==> config.mk <==
export PLATFORM = ihp-sg13g2
export DESIGN_NAME = video_bank_ctrl
export DESIGN_NICKNAME = d
export VERILOG_FILES = /design/src/rtl/video_pkg.sv /design/src/rtl/frame_raster_counter.sv /design/src/rtl/video_bank_ctrl.sv
export SDC_FILE = /design/constraint.sdc
export NUM_CORES = 1
export LEC_CHECK = 0
export BUFFER_PORTS_ARGS = -buffer_cell sg13g2_buf_2
export CAP_MARGIN = 40
export CORE_ASPECT_RATIO = 1.75
export CORE_MARGIN = 20
export CORE_UTILIZATION = 50
export CTS_CLUSTER_DIAMETER = 120
export DETAILED_ROUTE_END_ITERATION = 6
export PLACE_DENSITY = 0.73
export SYNTH_ARGS = -nofsm -noshare
export SYNTH_HDL_FRONTEND = slang
export SYNTH_SLANG_ARGS = --single-unit
==> constraint.sdc <==
create_clock -name clk -period 1.38 [get_ports clk]
set_input_delay 0.138 -clock clk [delete_from_list [all_inputs] [get_ports clk]]
set_output_delay 0.138 -clock clk [all_outputs]
set_load 0.01 [all_outputs]
==> src/rtl/video_pkg.sv <==
// video_pkg: shared bank-controller state type, default frame geometry and bank index width
package video_pkg;
  typedef enum logic [0:0] {FILL = 1'b0, FULL_WAIT = 1'b1} bank_state_e;
  localparam int DEF_WIDTH = 200;
  localparam int DEF_HEIGHT = 150;
  localparam int DEF_NUM_BANKS = 16;
  localparam int BANK_W = 4;
endpackage

==> src/rtl/frame_raster_counter.sv <==
// frame_raster_counter: x/y raster scan counter with a pulse on the final pixel of a frame
module frame_raster_counter import video_pkg::*; #(
  parameter int WIDTH = DEF_WIDTH,
  parameter int HEIGHT = DEF_HEIGHT,
  localparam int XW = $clog2(WIDTH),
  localparam int YW = $clog2(HEIGHT)
)(
  input  logic          clk,
  input  logic          rst_n,
  input  logic          en,
  output logic [XW-1:0] x,
  output logic [YW-1:0] y,
  output logic          wrap
);
  logic x_last, y_last;
  assign x_last = x == XW'(WIDTH - 1);
  assign y_last = y == YW'(HEIGHT - 1);
  assign wrap = en && x_last && y_last;
  always_ff @(posedge clk)
    if (!rst_n) begin
      x <= '0;
      y <= '0;
    end else if (en) begin
      x <= x_last ? '0 : x + 1'b1;
      if (x_last) y <= y_last ? '0 : y + 1'b1;
    end
endmodule

==> src/rtl/video_bank_ctrl.sv <==
// video_bank_ctrl: frame-bank fill/display controller; BANK_UNDERRUN_STATS_EN adds a saturating underrun_cnt output
module video_bank_ctrl import video_pkg::*; #(
  parameter int WIDTH = DEF_WIDTH,
  parameter int HEIGHT = DEF_HEIGHT,
  parameter int NUM_BANKS = DEF_NUM_BANKS,
  parameter int FRAME_DIV = 2,
  localparam int XW = $clog2(WIDTH),
  localparam int YW = $clog2(HEIGHT),
  localparam int RW = $clog2(NUM_BANKS) + 1
)(
  input  logic              clk,
  input  logic              rst_n,
  input  logic              pix_valid,
  input  logic              pix_data,
  output logic              pix_ready,
  input  logic              frame_tick,
  output logic [XW-1:0]     wr_x,
  output logic [YW-1:0]     wr_y,
  output logic              wr_data,
  output logic              wr_en,
  output logic [BANK_W-1:0] wr_bank,
  output logic [BANK_W-1:0] disp_bank,
  output logic [RW-1:0]     banks_ready
`ifdef BANK_UNDERRUN_STATS_EN
  ,
  output logic [15:0]       underrun_cnt
`endif
);
  localparam int DW = FRAME_DIV > 1 ? $clog2(FRAME_DIV) : 1;
  localparam logic [BANK_W-1:0] BANK_MASK = BANK_W'(NUM_BANKS - 1);
  localparam logic [RW-1:0] FULL_LVL = RW'(NUM_BANKS - 1);
  bank_state_e state;
  logic [BANK_W-1:0] fill_bank;
  logic [DW-1:0] div;
  logic [XW-1:0] cx;
  logic [YW-1:0] cy;
  logic acc, done, div_wrap, adv;
  assign pix_ready = rst_n && state == FILL;
  assign acc = pix_valid && pix_ready;
  assign div_wrap = frame_tick && div == DW'(FRAME_DIV - 1);
  assign adv = div_wrap && banks_ready != '0;
  frame_raster_counter #(.WIDTH(WIDTH), .HEIGHT(HEIGHT)) u_scan (
    .clk(clk),
    .rst_n(rst_n),
    .en(acc),
    .x(cx),
    .y(cy),
    .wrap(done)
  );
  // wr_bank lags fill_bank by one cycle so it always names the bank of the write on the bus
  always_ff @(posedge clk)
    if (!rst_n) begin
      state <= FILL;
      fill_bank <= BANK_W'(1);
      wr_bank <= BANK_W'(1);
      disp_bank <= '0;
      banks_ready <= '0;
      div <= '0;
      wr_en <= 1'b0;
      wr_data <= 1'b0;
      wr_x <= '0;
      wr_y <= '0;
    end else begin
      wr_en <= acc;
      wr_bank <= fill_bank;
      if (acc) begin
        wr_x <= cx;
        wr_y <= cy;
        wr_data <= pix_data;
      end
      if (done) fill_bank <= (fill_bank + 1'b1) & BANK_MASK;
      if (adv) disp_bank <= (disp_bank + 1'b1) & BANK_MASK;
      if (frame_tick) div <= div_wrap ? '0 : div + 1'b1;
      banks_ready <= done && !adv ? banks_ready + 1'b1 : adv && !done ? banks_ready - 1'b1 : banks_ready;
      state <= adv ? FILL : done && banks_ready + 1'b1 == FULL_LVL ? FULL_WAIT : state;
    end
`ifdef BANK_UNDERRUN_STATS_EN
  always_ff @(posedge clk)
    if (!rst_n) underrun_cnt <= '0;
    else if (div_wrap && banks_ready == '0 && underrun_cnt != '1) underrun_cnt <= underrun_cnt + 1'b1;
`endif
endmodule

==> out/results.tsv, run 1 <==
metric	value	unit
commonest cells after routing, fill and taps aside	53 x dfrbpq_1, 53 x tiehi, 37 x buf_2, 30 x nor2_1, 28 x buf_1	
Syn Area/Cell	17.4	µm²
total track usage	0.0575	
DR DRC count	0	
CP Max Fanout	6	
Setup crit start	u_scan.x[6]$_SDFFE_PN0P_	
CTS tree	built	
clock latency at the later pin of the worst-skew pair	230	ps
fill cell count	470	
initial detailed-routing violation count	78	
Root Driver	buf_4	
Max Cap Viol	0	
Layout Area Growth over Synthesis	21.3	%
Syn Inst Count	264	
crit end category	register	
Yosys reg bits	53	
Primary FF master, synth	dfrbpq_1	
core footprint	0.00871	mm²
slowest stage delay, CP	250	ps
Detail Placement HPWL	6030	µm
Clock transition at path regs	50	ps
Final Hold Fails	0	
Clock Path Buffers	2	
Clock Skew	1.34	ps
top post-synthesis cells by area	dfrbpq_1 56%, xnor2_1 5.7%, nor2_1 4.7%, nand3_1 4.3%, o21ai_1 3.4%	
Die H	167	µm
final wirelength	7600	µm
largest net degree at the start of global routing	9	
Ys Warns	1	
vias per cell	5.25	
Multi-input gate area	0.00178	mm²
# Taps	0	
Sw Pwr	0.000381	W
final period utilization	0.924	
Worst Tran Pin Value	306	ps
pwr dens	488	mW/mm²
Pleak	214	nW
Worst EP arrival	1400	ps
final-report setup violation count	0	
site row count	32	
origin of the critical flop-to-flop path	u_scan.x[6]$_SDFFE_PN0P_	
Worst Setup Start Kind	register	
register share of total power	0.764	
initial antenna violation count	0	
Slew Limit Fails	0	
share of post-route cells with drive strength above 1	0.131	
Util after Layout	0.640	
Synth Cell Area	0.00460	mm²
Slew headroom	0.878	
Die ar.	0.0188	mm²
Initial Util	0.528	
clk sinks	53	
Seq/Total Area, Yosys	0.564	
antenna cells	0	
vias in the first global route	1924	
status	complete, no violations	
WL/cell	19.9	µm
combinational fraction of design power	0.029	
Period minus WS final	1270	ps
setup tns final	0	ps
HP Start	pix_data	
clock share of power	0.208	
DR pass1 iterations	4	
max-fanout violation count	0	
worst hold path class	input pin to register	
GP Congestion	0.505	
nets@finish	385	
CTS Hold Bufs	0	
largest area contributor in the netlist	dfrbpq_1	
worst vdd ir	0.00296	V
RSZ-0062 raised after global routing	false	
cell-internal power	0.00234	W
cts bufs inserted	9	
total gr overflow	0	
cell family with most CP delay	simple AND/OR/NAND/NOR gates	
max frequency	0.785	GHz
sw frac	0.140	
Setup CP Type	register to register	
Clock H-tree levels	3	
Synth cell types	28	
CP max-delay cell	dfrbpq_1	
worst path buffer plus inverter count	0	
Vias	2002	
CP Cell Sequence	nand3b_1, nor4_1, nand4_1, a21oi_1, mux2_1	
WP data required	1500	ps
Synth top area share	0.564	
Buffers on Ports	36	
die width	113	µm
global-route wire length before repair	11900	µm
Reg area	0.00260	mm²
DRT antenna net count	0	
IO Pins	37	
path summary, 6_finish.rpt:
path	depth (start not counted)	slack [ps]	to
worst max-delay path	5	110	banks_ready[2]$_SDFFE_PN0P_
worst min-delay path	3	80	wr_data$_SDFFE_PN0P_
worst max register to register	5	110	banks_ready[2]$_SDFFE_PN0P_
worst min register to register	2	290	wr_y[0]$_SDFFE_PN0P_
worst register-to-register path, stage by stage (launching register included):
cell	delay [ps]
dfrbpq_1	250
nand3b_1	120
nor4_1	240
nand4_1	230
a21oi_1	150
mux2_1	180
logic make-up after synthesis:
group,count (synthesis),synth area share
other,1,0.00158
flip-flops,53,0.564
AND/OR/NAND/NOR,119,0.231
multiplexers,5,0.0197
AO/OA/AOI/OAI,30,0.0607
XOR/XNOR,23,0.0726
buffers and inverters,33,0.0497
metrics by stage:
step / setup slack (ps) / area [µm²] / instances / total power [W] / hold slack, ps
2_1_floorplan: 176 / 4980 / 316 / 0.00216 / 249
3_3_place_gp: 77.8 / 5390 / 367 / 0.00218 / 277
3_5_place_dp: 59.9 / 5390 / 367 / 0.00218 / 280
4_1_cts: 44.0 / 5540 / 379 / 0.00274 / 64.2
5_1_grt: 11.2 / 5580 / 381 / 0.00280 / 63.0
6_report: 106 / 5580 / 381 / 0.00272 / 77.7
final cells by class:
cell class | instances | share of cell area
tie | 53 | 0.0690
sequential | 53 | 0.466
multi-input combinational | 177 | 0.319
timing repair buffer | 66 | 0.101
inverter | 20 | 0.0195
clock buffer | 9 | 0.0234
clock inverter | 3 | 0.00293
flip-flops by register name, summed over array words and instances, names as in the netlist:
register / count
disp_bank: 4
wr_bank: 4
wr_en: 1
state: 1
wr_x: 8
wr_y: 8
div: 1
u_scan.x: 8
wr_data: 1
fill_bank: 4
u_scan.y: 8
banks_ready: 5
power groups by stage:
| stage | registers (W) | clock network [W] | logic [W] |
|---|---|---|---|
| finish | 0.00208 | 0.000566 | 0.0000780 |
| global route | 0.00208 | 0.000634 | 0.0000892 |
| CTS | 0.00208 | 0.000587 | 0.0000763 |
| detailed placement | 0.00211 | 0 | 0.0000759 |
| global placement | 0.00211 | 0 | 0.0000755 |
| floorplan | 0.00211 | 0 | 0.0000525 |
synthesized netlist by cell type (9+ instances only):
master / n
o21ai_1: 17
dfrbpq_1: 53
nand4_1: 11
a21oi_1: 11
buf_1: 10
nand3_1: 22
inv_1: 20
xnor2_1: 18
and2_1: 9
nor2_1: 30
nand2_1: 17
repair_timing:
action	CTS	global route
setup buffers	0	2
gates resized for setup	0	1
endpoints found under the setup margin	0	4
metal layers:
| layer | GRT usage | wire (µm) | up-vias | part of all wire |
|---|---|---|---|---|
| Metal1 | - | - | 1115 | - |
| Metal3 | 0.0728 | 2750 | 33 | 0.36 |
| Metal4 | 0 | 116 | 0 | 0.015 |
| Metal5 | 0 | 0 | - | 0 |
| Metal2 | 0.169 | 4730 | 854 | 0.62 |
Power figures use the tool's default switching activity.
==> inputs of run 2 (changes only) <==
- ABC_AREA: default -> 1
==> run 2 against run 1 <==
Compared with the run above:
- core utilization shrank 0.62 points
- power decreased by 0.35%
- die area decreased by 0.78%
- global-route usage increased by 0.097 points
- flip-flop and latch count stayed put
- synthesized cell count rose by 9.8%
- via count increased by 4.9%
- sequential share of layout area increased by 0.77 points
- worst setup slack better by 35 ps
- synthesized area is 1.1% lower
- final area is 1.6% lower
- clock power down 1%
- critical path type unchanged
- largest cell class unchanged
==> out/results.tsv, run 2 <==
metric	value	unit	change
Max Cap Viol	0		unchanged
Vias	2100		+4.9%
Commonest cells post-synth	53 x dfrbpq_1, 39 x nor2_1, 37 x nand2_1		
worst vdd ir	0.00393	V	+33%
Period minus WS final	1240	ps	-35.3 ps
Slew headroom	0.915		+0.0373
Util after Layout	0.634		-0.00619
HP Start	pix_data		
Root Driver	buf_4		
Synth cell types	21		-25%
status	complete, no violations		
Worst Setup Start Kind	register		
crit end category	register		
Clock H-tree levels	3		unchanged
total gr overflow	0		unchanged
DRT antenna net count	0		unchanged
commonest cells after routing, fill and taps aside	53 x dfrbpq_1, 53 x tiehi, 39 x nor2_1, 39 x buf_2, 37 x inv_1		
Slew Limit Fails	0		unchanged
slowest stage delay, CP	230	ps	-20 ps
nets@finish	406		+5.5%
Primary FF master, synth	dfrbpq_1		
Yosys reg bits	53		unchanged
wl on Metal2	4210	µm	-11%
cts bufs inserted	9		unchanged
DR pass1 iterations	4		unchanged
vias per cell	5.22		-0.58%
die width	112	µm	-0.36%
placed insts	388		+5.7%
Worst Hold Endpoint	wr_data$_SDFFE_PN0P_		
clk sinks	53		unchanged
Syn Inst Count	290		+9.8%
DR DRC count	0		unchanged
CTS tree	built		
Clock transition at path regs	50	ps	about the same
pwr dens	494	mW/mm²	+1.3%
Syn Area/Cell	15.7	µm²	-10%
worst path buffer plus inverter count	1		+1
Synth top area share	0.571		+0.00630
CP max-delay cell	dfrbpq_1		
max-fanout violation count	0		unchanged
Final Non-Filler Cells	402		+5.5%
Worst EP arrival	1350	ps	-50 ps
fill cell count	463		-1.5%
R2R Setup Slk	140	ps	+40 ps
IO Pins	37		unchanged
core footprint	0.00865	mm²	-0.67%
final wirelength	7390	µm	-2.8%
Die ar.	0.0186	mm²	-0.78%
CP Max Fanout	8		+2
largest area contributor in the netlist	dfrbpq_1		
hold path depth	3		unchanged
clock latency at the later pin of the worst-skew pair	230	ps	about the same
WL Metal3	3070	µm	+11%
Worst Tran Pin Value	212	ps	-93.5 ps
# Taps	0		unchanged
Seq/Total Area, Yosys	0.571		+0.00630
Ys Warns	1		unchanged
total track usage	0.0585		+0.000974
crit path setup slack, layout	141	ps	+35.3 ps
global-route wire length before repair	12100	µm	+2.1%
Clock Skew	4.42	ps	+3.08 ps
Initial Util	0.526		-0.00233
worst reg2reg path depth	8		+3
top post-synthesis cells by area	dfrbpq_1 57%, nor2_1 6.2%, nor3_1 6.2%, nand2_1 5.9%, nand3_1 5.2%		
pre-CTS WS	105	ps	+45.5 ps
max frequency	0.807	GHz	+2.8%
share of post-route cells with drive strength above 1	0.147		+0.0155
Die H	166	µm	-0.42%
initial antenna violation count	0		unchanged
Final Hold Fails	0		unchanged
final period utilization	0.898		-0.0256
worst hold path class	input pin to register		
hold slack	81.4	ps	+3.66 ps
site row count	32		unchanged
CP Cell Sequence	nor3_1, nand3_1, nand2_1, buf_2, nand2_2, nor2b_1, nor2_1, a21oi_1		
initial detailed-routing violation count	86		+10%
WL/cell	18.4	µm	-7.9%
Detail Placement HPWL	5910	µm	-1.9%
origin of the critical flop-to-flop path	banks_ready[0]$_SDFFE_PN0P_		
setup tns final	0	ps	unchanged
Buffers on Ports	36		unchanged
final-report setup violation count	0		unchanged
most numerous cell in the Yosys netlist	dfrbpq_1		
Setup CP Type	register to register		
largest net degree at the start of global routing	9		unchanged
Worst R2R End	banks_ready[1]$_SDFFE_PN0P_		
RSZ-0062 raised after global routing	false		
Pleak	216	nW	+1.2%
antenna cells	0		unchanged
Clock Path Buffers	2		unchanged
GP Congestion	0.490		-3.0%
Synth Cell Area	0.00455	mm²	-1.1%
max layer used	Metal4		
vias in the first global route	2067		+7.4%
cell family with most CP delay	simple AND/OR/NAND/NOR gates		
Layout Area Growth over Synthesis	20.6	%	
WP data required	1490	ps	about the same
Metal4 Wirelength	114	µm	-1.7%
run 2: cell types whose count changed in the layout (fill, tap and decap cells not counted), sizes merged, moves of 9 or more:
| cell | previous run | this run |
|---|---|---|
| nor3 | 7 | 31 |
| nand2 | 17 | 40 |
| inv | 23 | 39 |
| nor2 | 31 | 43 |
| xnor2 | 18 | 6 |
| buf | 75 | 65 |
| and2 | 9 | 0 |
run 2: worst max path at each step:
stage / startpoint / end / cells past startpoint
after floorplan: rst_n / banks_ready[0]$_SDFFE_PN0P_ / 11
after global placement: rst_n / wr_y[6]$_SDFFE_PN0P_ / 10
after detailed placement: rst_n / wr_y[6]$_SDFFE_PN0P_ / 10
after CTS: u_scan.x[2]$_SDFFE_PN0P_ / banks_ready[0]$_SDFFE_PN0P_ / 8
after global routing: banks_ready[0]$_SDFFE_PN0P_ / banks_ready[3]$_SDFFE_PN0P_ / 8
final: banks_ready[0]$_SDFFE_PN0P_ / banks_ready[1]$_SDFFE_PN0P_ / 8
run 2: power by group:
part	total, W	switching, W	internal [W]
Clock	0.000559	0.000313	0.000247
Combinational	0.0000739	0.0000546	0.0000193
Sequential	0.00208	0.00000393	0.00208
Total	0.00271	0.000371	0.00234
run 2: worst reg2reg max path, stage by stage, from the launching register on:
cell,delay (ps)
dfrbpq_1,230
nor3_1,220
nand3_1,110
nand2_1,110
buf_2,120
nand2_2,120
nor2b_1,90
nor2_1,50
a21oi_1,60
run 2: per-stage QoR:
stage                     total power, W  cell area, µm²
after floorplan                  0.00216            4930
after global placement           0.00218            5310
after detailed placement         0.00218            5310
after CTS                        0.00273            5460
after global routing             0.00280            5490
final                            0.00271            5490
run 2: final cells by class:
class                      count  area [µm²]  area share
timing repair buffer          56         477      0.0870
inverter                      36         203      0.0370
multi-input combinational    192        1680       0.306
clock buffer                   9         131      0.0238
clock inverter                 3        16.3     0.00298
sequential                    53        2600       0.473
tie                           53         385      0.0701
run 2: what timing repair did:
item | in CTS | in global routing
hold buffers | 0 | 0
gates resized for setup | 0 | 3
endpoints found under the setup margin | 0 | 6
setup buffers | 0 | 2
run 2: kinds of logic after synthesis:
family,synth area share
AO/OA/AOI/OAI,0.0658
XOR/XNOR,0.0255
buffers and inverters,0.0610
flip-flops,0.571
other,0.00160
AND/OR/NAND/NOR,0.275
run 2: layer usage:
| metal | vias up | track usage |
|---|---|---|
| Metal5 | - | 0 |
| Metal4 | 0 | 0 |
| Metal3 | 36 | 0.0859 |
| Metal2 | 908 | 0.156 |
| Metal1 | 1156 | - |
==> inputs of run 3 (changes only) <==
- CORE_ASPECT_RATIO: 1.75 -> 0.6
- PLACE_DENSITY: 0.73 -> 0.8
==> run 3 against run 2 <==
Compared with the run above:
- global-route usage is 0.18 points higher
- critical endpoint is now banks_ready[3]$_SDFFE_PN0P_
- clock power hardly changed
- die area down 0.27%
==> out/results.tsv, run 3 (synthesis gave the netlist of run 2 again) <==
metric	value	unit	change
Initial Util	0.544		+0.0183
Die ar.	0.0186	mm²	-0.27%
initial antenna violation count	0		unchanged
Metal3 Use GR	0.109		+0.0228
CP Max Fanout	7		-1
Root Driver	buf_4		
Clock Skew	5.50	ps	+1.08 ps
worst path buffer plus inverter count	1		unchanged
Buffers on Ports	36		unchanged
DRT antenna net count	0		unchanged
Metal4 Resource Use GR	0		unchanged
die width	163	µm	+46%
total gr overflow	0		unchanged
Die H	114	µm	-31%
vias per cell	5.15		-1.5%
total track usage	0.0603		+0.00177
largest net degree at the start of global routing	9		unchanged
Period minus WS final	1280	ps	+40.2 ps
CTS tree	built		
HP Start	pix_data		
share of post-route cells with drive strength above 1	0.140		-0.00677
max frequency	0.782	GHz	-3.1%
placed cell areas	0.00527	mm²	-0.85%
fill cell count	415		-10%
global route hottest layer	Metal2		
Reg area	0.00260	mm²	unchanged
nets@finish	404		-0.49%
setup tns final	0	ps	unchanged
Setup CP Type	register to register		
Final Non-Filler Cells	400		-0.50%
Multi-input gate area	0.00168	mm²	unchanged
CTS Hold Bufs	0		unchanged
clk sinks	53		unchanged
cell family with most CP delay	simple AND/OR/NAND/NOR gates		
worst vdd ir	0.00910	V	+130%
Worst Tran Pin Value	190	ps	-21.7 ps
pre-CTS WS	4.04	ps	-101 ps
final period utilization	0.927		+0.0291
R2R Setup Slk	100	ps	-40 ps
Detail Placement HPWL	6150	µm	+4.1%
Slew Limit Fails	0		unchanged
origin of the critical flop-to-flop path	banks_ready[2]$_SDFFE_PN0P_		
Critical Path Most Common Cell	nand3_1		
WL/cell	19.2	µm	+4.2%
Pleak	206	nW	-4.9%
CP Cell Sequence	nor3_2, nand3_1, nand2_1, inv_1, nand2_2, nand3_1, a21oi_1		
pwr dens	497	mW/mm²	+0.47%
Layout Area Growth over Synthesis	20.2	%	
Setup crit start	banks_ready[2]$_SDFFE_PN0P_		
IO Pins	37		unchanged
crit end category	register		
core footprint	0.00836	mm²	-3.4%
Non-Filler Cell Area, Final	0.00547	mm²	-0.36%
Slew headroom	0.924		+0.00867
Worst EP arrival	1380	ps	+30 ps
Final Hold Fails	0		unchanged
crit path setup slack, layout	101	ps	-40.2 ps
# Taps	0		unchanged
DR DRC count	0		unchanged
final-report setup violation count	0		unchanged
Clock Path Buffers	2		unchanged
commonest cells after routing, fill and taps aside	53 x dfrbpq_1, 53 x tiehi, 39 x nor2_1, 37 x inv_1		
Max Cap Viol	0		unchanged
Power, Total	0.00272	W	+0.11%
WP data required	1480	ps	about the same
Worst Setup Start Kind	register		
max-fanout violation count	0		unchanged
final wirelength	7660	µm	+3.7%
global-route wire length before repair	12500	µm	+3.6%
initial detailed-routing violation count	104		+21%
clock latency at the later pin of the worst-skew pair	230	ps	about the same
GP Congestion	0.497		+1.4%
Vias	2059		-2.0%
placed insts	382		-1.5%
vias in the first global route	2098		+1.5%
Metal2 usage in global routing	0.136		-0.0205
site row count	18		-44%
DR pass1 iterations	4		unchanged
worst hold path class	input pin to register		
Clock transition at path regs	50	ps	about the same
cts bufs inserted	9		unchanged
slowest stage delay, CP	260	ps	+30 ps
antenna cells	0		unchanged
CP max-delay cell	dfrbpq_1		
status	complete, no violations		
Clock H-tree levels	3		unchanged
==> run 3: changes by cell type in the layout (fill, tap and decap cells not counted), sizes merged <==
cell,previous run,this run
buf,65,63
==> run 3: routing by layer <==
layer	part of all wire	routed length [µm]	up-vias
Metal1	-	-	1150
Metal2	0.49	3720	880
Metal3	0.50	3800	29
Metal4	0.018	136	0
Metal5	0	0	-
==> run 3: worst paths after layout <==
check	depth (start not counted)	endpoint
worst max-delay path	7	banks_ready[3]$_SDFFE_PN0P_
worst min-delay path	3	wr_data$_SDFFE_PN0P_
worst max register to register	7	banks_ready[3]$_SDFFE_PN0P_
worst min register to register	2	wr_y[2]$_SDFFE_PN0P_
==> run 3: layout make-up <==
class,count,share of cell area
clock buffer,9,0.0239
clock inverter,3,0.00299
inverter,36,0.0372
multi-input combinational,192,0.307
sequential,53,0.475
tie,53,0.0704
timing repair buffer,54,0.0836
==> run 3: per-stage QoR <==
stage          hold WS, ps   util
6_report              72.2  0.654
5_1_grt               49.6  0.654
4_1_cts               58.5  0.648
3_5_place_dp           287  0.630
3_3_place_gp           282  0.630
2_1_floorplan          249      -
==> run 3: power by group <==
group | switching (W) | internal, W | total [W]
logic | 0.0000556 | 0.0000190 | 0.0000746
clock network | 0.000315 | 0.000247 | 0.000562
registers | 0.00000413 | 0.00208 | 0.00208
total | 0.000374 | 0.00234 | 0.00272
==> run 3: what timing repair did <==
item / in CTS / in global routing
gates resized for setup: 1 / 1
setup buffers: 0 / 6
pin swaps: 0 / 3
endpoints found under the setup margin: 3 / 7
==> run 3: worst min-delay path, delay by kind of cell <==
family | cells | cell delay, ps
buffers and inverters | 2 | 90
AO/OA/AOI/OAI | 1 | 50
